### config.mk
export PLATFORM = asap7
export DESIGN_NAME = lcd_ctrl
export DESIGN_NICKNAME = d
export VERILOG_FILES = /design/src/rtl/lcd_ctrl.sv
export SDC_FILE = /design/constraint.sdc
export NUM_CORES = 1
export LEC_CHECK = 0
export BUFFER_PORTS_ARGS = -buffer_cell BUFx4_ASAP7_75t_R
export CAP_MARGIN = 0
export CELL_PAD_IN_SITES_DETAIL_PLACEMENT = 1
export CELL_PAD_IN_SITES_GLOBAL_PLACEMENT = 1
export CORE_MARGIN = 2
export CORE_UTILIZATION = 35
export CORNER = BC
export DETAILED_ROUTE_END_ITERATION = 10
export GPL_TIMING_DRIVEN = 0
export PLACE_DENSITY = 0.67
export SLEW_MARGIN = 10
export SYNTH_ARGS = -nofsm -noshare
export SYNTH_HDL_FRONTEND = slang
export SYNTH_SLANG_ARGS = --single-unit
### constraint.sdc
# times in ps, capacitances in fF
create_clock -name i_clk -period 260 [get_ports i_clk]
set_clock_uncertainty 20 [all_clocks]
set_input_delay 39 -clock i_clk [delete_from_list [all_inputs] [get_ports i_clk]]
set_output_delay 39 -clock i_clk [all_outputs]
set_load 2 [all_outputs]
### src/rtl/lcd_ctrl.sv
// lcd_ctrl: turns LSU LCD writes into timed HD44780 8-bit bus cycles with one pending slot.
// Define LCD_CTRL_INIT_EN to run the HD44780 power-up init sequence after reset.
module lcd_ctrl #(
  parameter int T_SETUP_CYC = 2,
  parameter int T_PULSE_CYC = 23,
  parameter int T_HOLD_CYC  = 2,
  parameter int T_CMD_CYC   = 2000,
  parameter int T_CLR_CYC   = 82000,
  parameter int CNT_W       = 17
) (
  input  logic        i_clk,
  input  logic        i_rstn,
  input  logic [31:0] i_lcd_word,
  input  logic        i_lcd_wr,
  output logic        o_busy,
  output logic        o_ovf,
  output logic [31:0] o_status,
  output logic        o_lcd_on,
  output logic        o_lcd_rs,
  output logic        o_lcd_rw,
  output logic        o_lcd_en,
  output logic [7:0]  o_lcd_data
);
`ifdef LCD_CTRL_INIT_EN
  localparam int CW = (CNT_W > 20) ? CNT_W : 20;
  localparam logic [CW-1:0] C_PWR = CW'(750000 - 1);
`else
  localparam int CW = CNT_W;
  localparam logic [CW-1:0] C_PWR = '0;
`endif
  localparam logic [CW-1:0] C_SETUP = CW'(T_SETUP_CYC - 1);
  localparam logic [CW-1:0] C_PULSE = CW'(T_PULSE_CYC - 1);
  localparam logic [CW-1:0] C_HOLD  = CW'(T_HOLD_CYC - 1);
  localparam logic [CW-1:0] C_CMD   = CW'(T_CMD_CYC - 1);
  localparam logic [CW-1:0] C_CLR   = CW'(T_CLR_CYC - 1);

  typedef enum logic [2:0] {IDLE, SETUP, PULSE, HOLD, WAIT, PWRUP} state_t;

  state_t          state_q;
  logic [CW-1:0]   cnt_q;
  logic            pend_q;
  logic [9:0]      pend_word_q;
  logic            on_q;
  logic            rs_q;
  logic            en_q;
  logic            ovf_q;
  logic [7:0]      data_q;
  logic [9:0]      wr_word;
  logic            unused_word_bits;
  logic            expire;
  logic            seq_exp;
  logic            clr;
  logic            init_go;
  logic [9:0]      init_word;
  logic            launch_d;
  logic [9:0]      launch_word_d;
  logic            take_d;
  logic            capture_d;
  logic            ovf_set_d;

  assign wr_word          = {i_lcd_word[31], i_lcd_word[10], i_lcd_word[7:0]};
  assign unused_word_bits = ^{i_lcd_word[30:11], i_lcd_word[9:8]};
  assign expire           = cnt_q == '0;
  assign seq_exp          = expire && (state_q == WAIT || state_q == PWRUP);
  assign clr              = !rs_q && (data_q == 8'h01 || data_q == 8'h02 || data_q == 8'h03);

`ifdef LCD_CTRL_INIT_EN
  logic [2:0] init_idx_q;
  logic [7:0] init_cmd;
  assign init_go   = init_idx_q < 3'd6;
  assign init_cmd  = (init_idx_q < 3'd3) ? 8'h38 : (init_idx_q == 3'd3) ? 8'h0C :
                     (init_idx_q == 3'd4) ? 8'h01 : 8'h06;
  assign init_word = {1'b1, 1'b0, init_cmd};
  always_ff @(posedge i_clk or negedge i_rstn)
    if (!i_rstn) init_idx_q <= '0;
    else if (seq_exp && init_go) init_idx_q <= init_idx_q + 3'd1;
`else
  assign init_go   = 1'b0;
  assign init_word = '0;
`endif

  // Slot handling: at WAIT expiry the slot drains first so a same-cycle write refills it.
  always_comb begin
    launch_d      = 1'b0;
    launch_word_d = wr_word;
    take_d        = 1'b0;
    capture_d     = 1'b0;
    ovf_set_d     = 1'b0;
    if (state_q == IDLE && !init_go) begin
      launch_d = i_lcd_wr;
    end else if (seq_exp && init_go) begin
      launch_d      = 1'b1;
      launch_word_d = init_word;
      capture_d     = i_lcd_wr && !pend_q;
      ovf_set_d     = i_lcd_wr && pend_q;
    end else if (seq_exp && pend_q) begin
      launch_d      = 1'b1;
      launch_word_d = pend_word_q;
      take_d        = 1'b1;
      capture_d     = i_lcd_wr;
    end else if (seq_exp) begin
      launch_d = i_lcd_wr;
    end else begin
      capture_d = i_lcd_wr && !pend_q;
      ovf_set_d = i_lcd_wr && pend_q;
    end
  end

  always_ff @(posedge i_clk or negedge i_rstn) begin
    if (!i_rstn) begin
      state_q     <= IDLE;
      cnt_q       <= '0;
      pend_q      <= 1'b0;
      pend_word_q <= '0;
      on_q        <= 1'b0;
      rs_q        <= 1'b0;
      en_q        <= 1'b0;
      ovf_q       <= 1'b0;
      data_q      <= '0;
    end else begin
      ovf_q  <= ovf_q | ovf_set_d;
      pend_q <= (pend_q && !take_d) || capture_d;
      if (capture_d) pend_word_q <= wr_word;
      if (launch_d) begin
        state_q                <= SETUP;
        cnt_q                  <= C_SETUP;
        {on_q, rs_q, data_q}   <= launch_word_d;
        en_q                   <= 1'b0;
      end else if (!expire) begin
        cnt_q <= cnt_q - 1'b1;
      end else begin
        case (state_q)
          IDLE: if (init_go) begin
            state_q <= PWRUP;
            cnt_q   <= C_PWR;
            on_q    <= 1'b1;
          end
          SETUP: begin
            state_q <= PULSE;
            cnt_q   <= C_PULSE;
            en_q    <= 1'b1;
          end
          PULSE: begin
            state_q <= HOLD;
            cnt_q   <= C_HOLD;
            en_q    <= 1'b0;
          end
          HOLD: begin
            state_q <= WAIT;
            cnt_q   <= clr ? C_CLR : C_CMD;
          end
          WAIT: state_q <= IDLE;
          default: ;
        endcase
      end
    end
  end

  assign o_busy     = state_q != IDLE || pend_q;
  assign o_ovf      = ovf_q;
  assign o_status   = {30'b0, ovf_q, o_busy};
  assign o_lcd_on   = on_q;
  assign o_lcd_rs   = rs_q;
  assign o_lcd_rw   = 1'b0;
  assign o_lcd_en   = en_q;
  assign o_lcd_data = data_q;
endmodule

==> out/metrics.yaml, run 1 <==
place:
  gp_congestion: 0.5606
  dp.final_hpwl_um: 714.8
  io_buffers: 26
  pre_cts_ws_ps: 15.94
  dp.cells: 467
final_layout:
  antenna_cells: 0
  instances_no_fill: 476
  final-seq-area_um2: 16.30
  finalNetCount: 435
  multiInputGateArea_um2: 18.24
  drive_gt1_share_pct: 37.75
  areaGrowthSynthToFinish_pct: 22.35
  fillCellCount: 740
global_routing:
  grt_max_degree: 44
  grt_pass1_wl_um: 1431
  gr-total-overflow: 0
  grt_pass1_vias: 2644
  track_usage_pct: 5.160
pwr:
  p_per_area_mw_per_mm2: 9590
  finalPower_uw: 469.2
  p_leak_nw: 29.61
  ir_drop_uv: 3270
route:
  wl_um: 921
  first_pass_iters: 4
  num_vias: 2938
  ant_nets: 0
  wire_per_inst_um: 1.935
  drc: 0
  via_per_inst: 6.172
  first_iter_violations: 43
worst_setup_path:
  crit_slowest_cell: "DFFASRHQNx1"
  worstSetupPathType: "reg2reg"
  cp_max_fo: 10
  critical_path_required_ps: 268
  cp-start-kind: "flip-flop"
  cp-end-kind: "flip-flop"
  cp.arrival_ps: 259
  crit_chain: "AND3x1 > AND3x4 > BUFx6f > AND5x2 > BUFx3 > OR4x1 > OA21x2"
  crit_path_max_incr_delay_ps: 62
min_path:
  min_path_type: "in2reg"
timing:
  rsz0062_at_grt: "false"
  relSlewSlack_pct: 73.89
  fin_crit_ps: 250.9
  finalHoldViolCount: 0
  finalSetupTns_ps: 0
  worst_slack_ps: 9.090
  achievable-frequency_mhz: 3986
  slew_violations: 0
  setup_violations: 0
  fin_crit_sh_pct: 96.50
  worst_pin_slew_ps: 83.56
clock_tree:
  cts_tree: "built"
  cts_buffers: 5
  cts_sinks: 43
  cts.clk_slew.worst_paths_ps: 28
  cts-root-buf: "BUFx2"
  h-tree-depth: 2
  clk_latency_ps: 40
  cts_resized: 0
  cts_buffer_depth: 2
floorplan:
  die_h_um: 14.69
  initial_core_util_pct: 36.83
  core_area_um2: 108.6
  std_cell_rows: 38
  num_io_pins: 81
  die-area_um2: 215.8
  die-width_um: 14.69
logic_synthesis:
  synth_cells: 293
  synth_seq_area_share_pct: 40.76
  syn_area_um2: 39.99
  ys_warn_count: 1
  synth.distinct_cells: 38
  synth-seq-cells: 43
  yosys_most_used_dff: "DFFASRHQNx1"
  async_flop_share_pct: 100.0
  syn_area_per_cell_um2: 0.1365
job:
  drv_cap: 0
outcome:
  status: "finished, final reports clean"
critical path: cells and delay by family (launching register included):
family | cells | cell delay, ps
AOI/OAI and AO/OA | 1 | 15
buffers and inverters | 2 | 36
DFF | 1 | 62
and+or+nand+nor | 4 | 101
layout make-up:
class                   count  area share (%)
multi-input cells         168           37.28
plain buffers              52           8.433
tie cells                  74           6.615
inverters                  28           2.533
flip-flops and latches     43           33.31
well taps                  76           4.529
repair buffers             28           5.721
clock buffers               7           1.579
logic make-up (layout without fill, tap and decap cells):
| group | Yosys count | in the layout | synth area share [%] |
|---|---|---|---|
| xor gates and xnor gates | 11 | 11 | 4.411 |
| buffers and inverters | 80 | 115 | 13.42 |
| DFF | 43 | 43 | 40.76 |
| AOI/OAI and AO/OA | 61 | 61 | 16.81 |
| other | 2 | 74 | 0.2187 |
| and+or+nand+nor | 96 | 96 | 24.39 |
repair_timing:
item | in CTS | in global routing
setup buffers | 0 | 0
hold endpoints to repair | 43 | 4
hold buffers | 1 | 1
cells in the final DEF (no fill, tap or decap), drive strengths merged, types with 3 or more instances in the layout:
cell       netlist  layout
XOR2             3       3
NAND2           10      10
XNOR2            8       8
NAND3            3       3
TIELO            1      31
TIEHI            1      43
OR4             13      13
AND3            16      16
INV             28      28
AO21            11      11
AND4            17      17
OA21            30      30
AO32             5       5
OR3             15      15
AND5             3       3
AOI21            4       4
BUF             52      87
DFFASRHQN       43      43
AND2            11      11
NOR2             5       5
per-layer routing:
metal | GRT usage [%] | vias up | routed length (um)
M6 | 0 | 0 | 0
M5 | 1.715 | 0 | 37
M4 | 1.880 | 26 | 80
M7 | 0 | - | 0
M3 | 8.877 | 149 | 398
M2 | 12.96 | 1642 | 405
M1 | - | 1121 | -
cells in the mapped netlist, drive strengths merged (8+ instances only):
cell        n  area (um^2)
XNOR2       8        1.283
OR4        13        1.327
AND2       11        1.021
OR3        15        1.312
NAND2      10       0.8748
AO21       11       0.9623
AND3       16        1.531
DFFASRHQN  43        16.30
BUF        52        4.126
OA21       30        3.062
AND4       17        1.735
INV        28        1.239
per-stage QoR:
step	hold slack [ps]	utilization (%)	instance area (um^2)
finish	10.73	45.06	48.93
global route	8.479	45.06	48.93
CTS	0.7284	44.99	48.86
detailed placement	17.79	44.21	48.01
global placement	17.35	44.21	48.01
floorplan	2.097	-	43.14
path summary, 6_finish.rpt:
path                                 from  cells after the start  slack [ps]        endpoint
min in group asynchronous          i_rstn                      3          11       cnt_q[13]
min reg2reg                         o_ovf                      1          18           o_ovf
max reg2reg                      cnt_q[8]                      7           9  pend_word_q[7]
max in group asynchronous          i_rstn                      3         184  pend_word_q[5]
max                              cnt_q[8]                      7           9  pend_word_q[7]
min                        i_lcd_word[31]                      3          11        o_lcd_on
sequential cells by signal (all words and copies together) (netlist names):
name         cells
cnt_q           17
state_q          3
o_lcd_data       8
o_lcd_on         1
pend_word_q     10
o_lcd_rs         1
pend_q           1
o_lcd_en         1
o_ovf            1
power by group:
group / internal, mW / leakage, nW / total [mW] / switching [mW]
Clock: 0.0694 / 0.598 / 0.148 / 0.0782
Combinational: 0.0449 / 24.0 / 0.0961 / 0.0512
Sequential: 0.219 / 5.01 / 0.225 / 0.00683
Total: 0.333 / 29.6 / 0.469 / 0.136
No activity file was read; power rests on OpenSTA's default activity.
==> inputs of run 2 (changes only) <==
Settings changed: CORE_UTILIZATION 35 to 42, PLACE_DENSITY 0.67 to 0.78.
==> run 2 against run 1 <==
Against the previous run: register-to-register slack got worse by 2 ps; largest power group unchanged; critical endpoint is now pend_word_q[2]; total power up 0.21%; fmax is 0.61% lower.
==> out/metrics.yaml, run 2 (synthesis results as in run 1) <==
outcome:
  status: "finished, final reports clean"
timing:
  worst_slack_ps: 7.542
  worst_pin_slew_ps: 93.37
  achievable-frequency_mhz: 3961
  fin_crit_sh_pct: 97.10
  slew_violations: 0
  rsz0062_at_grt: "false"
  fin_crit_ps: 252.5
  finalSetupTns_ps: 0
  setup_violations: 0
  relSlewSlack_pct: 70.82
  finalHoldViolCount: 0
floorplan:
  initial_core_util_pct: 43.78
  die_h_um: 13.76
  core_area_um2: 91.34
  num_io_pins: 81
  std_cell_rows: 35
  die-width_um: 13.76
  die-area_um2: 189.3
final_layout:
  finalNetCount: 435
  final-seq-area_um2: 16.30
  layout_common_cells: "BUFx2 (49), DFFASRHQNx1 (43), TIEHIx1 (43)"
  top_register: "cnt_q"
  fillCellCount: 683
  largest_reg_flops: 17
  multiInputGateArea_um2: 18.24
  antenna_cells: 0
  drive_gt1_share_pct: 37.75
  areaGrowthSynthToFinish_pct: 21.91
  final_common_cell: "BUFx2"
worst_setup_path:
  cp-start-kind: "flip-flop"
  cp.arrival_ps: 259
  worstSetupPathType: "reg2reg"
  cp-end-kind: "flip-flop"
  critical_path_required_ps: 267
  cp_max_fo: 10
pwr:
  p_leak_nw: 29.61
  ir_drop_uv: 2562
  p_per_area_mw_per_mm2: 9644
place:
  gp_congestion: 0.5518
  dp.final_hpwl_um: 708.3
  io_buffers: 26
  pre_cts_ws_ps: 12.64
clock_tree:
  cts.clk_slew.worst_paths_ps: 29
  cts_setup_buffers: 0
  h-tree-depth: 2
  cts_sinks: 43
  cts-root-buf: "BUFx2"
  cts_buffer_depth: 2
  postCtsHoldBufs: 1
  cts_resized: 0
  cts_buffers: 5
  clk_latency_ps: 40
  cts_tree: "built"
route:
  wire_per_inst_um: 1.898
  m4WireLength_um: 81
  ant_nets: 0
  num_vias: 2919
  first_iter_violations: 49
  m2Wirelength_um: 358
  via_per_inst: 6.211
  drc: 0
  first_pass_iters: 4
  dr_wl_m3_um: 413
  wl_um: 892
global_routing:
  grt_pass1_wl_um: 1435
  track_usage_pct: 5.721
  gr-total-overflow: 0
  grt_pass1_vias: 2752
  grt_max_degree: 44
job:
  drv_cap: 0
min_path:
  min_path_type: "in2async"
## run 2: cell counts in the layout (fill, tap and decap cells not counted)
Identical to the previous run, type by type.
## run 2: final timing paths
kind | start | end | slack (ps) | depth (start not counted)
max | cnt_q[8] | pend_word_q[2] | 8 | 7
min | i_rstn | o_lcd_on | 10 | 3
max reg2reg | cnt_q[8] | pend_word_q[2] | 8 | 7
min reg2reg | o_ovf | o_ovf | 18 | 1
max in group asynchronous | i_rstn | state_q[1] | 181 | 3
min in group i_clk | i_lcd_word[31] | o_lcd_on | 11 | 3
## run 2: report_power, final
group / internal, mW / switching, mW / leakage (nW)
combinational: 0.0450 / 0.0517 / 24.0
sequential: 0.219 / 0.00721 / 5.01
clock: 0.0695 / 0.0782 / 0.598
## run 2: final cells by class
| cell class | instances | area share [%] |
|---|---|---|
| tie cells | 74 | 6.639 |
| inverters | 28 | 2.542 |
| multi-input cells | 168 | 37.41 |
| well taps | 70 | 4.187 |
| flip-flops and latches | 43 | 33.43 |
| plain buffers | 52 | 8.463 |
| repair buffers | 28 | 5.742 |
| clock buffers | 7 | 1.585 |
## run 2: stage by stage
stage / utilization [%] / hold slack (ps) / cells / total power [mW] / cell area [um^2]
floorplan: - / 2.097 / 365 / 0.3085 / 43.14
global route: 53.38 / 7.853 / 470 / 0.4875 / 48.76
global placement: 52.37 / 17.23 / 461 / 0.3255 / 47.84
CTS: 53.30 / 1.901 / 469 / 0.4715 / 48.68
finish: 53.38 / 9.579 / 470 / 0.4702 / 48.76
detailed placement: 52.37 / 18.65 / 461 / 0.3265 / 47.84
## run 2: critical path: stages (launching register included)
cell and delay, ps:
DFFASRHQNx1 63, AND3x1 30, AND3x4 23, BUFx6f 16, AND5x2 32, BUFx3 20, OR4x1 16, OA21x2 16
## run 2: routing by layer
layer  global-route usage (%)  up-vias
M1                          -     1121
M2                      13.05     1612
M3                      10.95      148
M4                      2.378       36
M5                      1.594        2
M6                          0        0
M7                          0        -
==> inputs of run 3 (changes only) <==
Settings changed: CORE_MARGIN 2 to 1.
==> run 3 against run 2 <==
Against the previous run: via count shrank 1.6%; utilization shrank 0.74 points; sequential power about the same; critical path depth stayed put; count of clock-buffer cells in the layout down 1; cell area fell by 0.84%; routed wire length is 7.8% lower; combinational power fell by 1%; first-iteration DRC count is 55% higher; fmax grew 0.14%; die area fell by 27%.
==> out/metrics.yaml, run 3 (synthesis results as in run 1) <==
final_layout:
  antenna_cells: 0
  fin_area_um2: 48.35
  final-seq-area_um2: 16.30
  fillCellCount: 676
  drive_gt1_share_pct: 37.44
  final_common_cell: "BUFx2"
  areaGrowthSynthToFinish_pct: 20.89
  multiInputGateArea_um2: 18.24
  largest_reg_flops: 17
  finalNetCount: 434
  final_core_util_pct: 52.63
  layout_common_cells: "BUFx2 (49), DFFASRHQNx1 (43), TIEHIx1 (43)"
  top_register: "cnt_q"
route:
  ant_nets: 0
  first_pass_iters: 3
  wl_um: 822
  drc: 0
  num_vias: 2872
  via_per_inst: 6.137
  wire_per_inst_um: 1.756
  first_iter_violations: 76
place:
  dp.final_hpwl_um: 637
  place_area_um2: 47.84
  gp_congestion: 0.5368
  io_buffers: 26
timing:
  achievable-frequency_mhz: 3967
  finalSetupTns_ps: 0
  fin_crit_sh_pct: 96.96
  worst_pin_slew_ps: 76.71
  finalHoldViolCount: 0
  rsz0062_at_grt: "false"
  fin_crit_ps: 252.1
  relSlewSlack_pct: 76.03
  slew_violations: 0
  setup_violations: 0
clock_tree:
  clk_latency_ps: 39
  h-tree-depth: 2
  cts_buffers: 5
  cts_tree: "built"
  cts_buffer_depth: 2
  cts-root-buf: "BUFx2"
  cts_sinks: 43
  cts_setup_buffers: 0
  cts.clk_slew.worst_paths_ps: 25
global_routing:
  grt_max_degree: 44
  grt_pass1_vias: 2861
  track_usage_pct: 7.429
  grt_pass1_wl_um: 1332
  gr-total-overflow: 0
floorplan:
  core_area_um2: 91.85
  initial_core_util_pct: 43.54
  die_h_um: 11.76
  std_cell_rows: 35
  die-width_um: 11.76
  num_io_pins: 81
  die-area_um2: 138.3
pwr:
  internal_power_uw: 294.3
  switching_share_pct: 30.65
  pwr-share-seq_pct: 53.2
  p_per_area_mw_per_mm2: 8779
  clkPwrFrac_pct: 24.3
  ir_drop_uv: 1922
  power.switching_uw: 130.1
  power_frac_comb_pct: 22.5
  p_leak_nw: 29.23
worst_setup_path:
  cp_max_fo: 10
  cp-end-kind: "flip-flop"
  critical_path_required_ps: 266
  cp-start-kind: "flip-flop"
  cp.arrival_ps: 259
  worstSetupPathType: "reg2reg"
job:
  drv_cap: 0
min_path:
  min_path_type: "in2async"
outcome:
  status: "finished, final reports clean"
run 3: changes by cell type in the layout (fill, tap and decap cells not counted), sizes merged:
cell | before | now
BUF | 87 | 85
run 3: final cells by class:
type                    instances  area share, %
inverters                      28          2.563
well taps                      70          4.222
repair buffers                 27          5.639
tie cells                      74          6.695
plain buffers                  52          8.534
flip-flops and latches         43          33.72
clock buffers                   6         0.9047
multi-input cells             168          37.73
run 3: layer usage:
| layer | GRT usage [%] | wire length, um | vias up | share of wire, % |
|---|---|---|---|---|
| M3 | 15.21 | 396 | 151 | 48 |
| M7 | 0 | 0 | - | 0 |
| M5 | 2.300 | 33 | 0 | 4.0 |
| M2 | 16.69 | 317 | 1570 | 39 |
| M6 | 0 | 0 | 0 | 0 |
| M4 | 2.046 | 74 | 33 | 9.0 |
| M1 | - | - | 1118 | - |
run 3: per-stage QoR:
stage	setup slack (ps)	hold slack [ps]	power [mW]	std cells
2_1_floorplan	26.32	2.097	0.3085	365
3_3_place_gp	17.58	17.26	0.3252	461
3_5_place_dp	13.59	17.67	0.3262	461
4_1_cts	9.077	2.080	0.4276	468
5_1_grt	3.568	1.104	0.4424	468
6_report	7.899	1.062	0.4244	468
run 3: critical path, stage by stage (launching register included):
cell	delay [ps]
DFFASRHQNx1	61
AND3x1	30
AND3x4	24
BUFx6f	16
AND5x2	32
BUFx3	20
OR4x1	16
OA21x2	15
run 3: power groups by stage:
| stage | logic (mW) | registers, mW | clock network (mW) |
|---|---|---|---|
| 2_1_floorplan | 0.0771 | 0.231 | 0 |
| 3_3_place_gp | 0.0934 | 0.232 | 0 |
| 3_5_place_dp | 0.0939 | 0.232 | 0 |
| 4_1_cts | 0.0950 | 0.226 | 0.107 |
| 5_1_grt | 0.102 | 0.227 | 0.114 |
| 6_report | 0.0957 | 0.226 | 0.103 |
run 3: worst paths after layout:
kind / endpoint / depth (start not counted) / slack (ps) / from
min in group i_clk: o_lcd_on / 3 / 12 / i_lcd_word[31]
worst max-delay path: pend_word_q[2] / 7 / 8 / cnt_q[8]
worst min register to register: o_ovf / 1 / 18 / o_ovf
worst min-delay path: cnt_q[12] / 2 / 1 / i_rstn
worst max register to register: pend_word_q[2] / 7 / 8 / cnt_q[8]
max in group asynchronous: o_lcd_data[6] / 2 / 197 / i_rstn
run 3: repair_timing:
item / 4_1_cts / 5_1_grt
hold endpoints to repair: 43 / 0
resized for setup: 0 / 0
hold buffers: 1 / 0
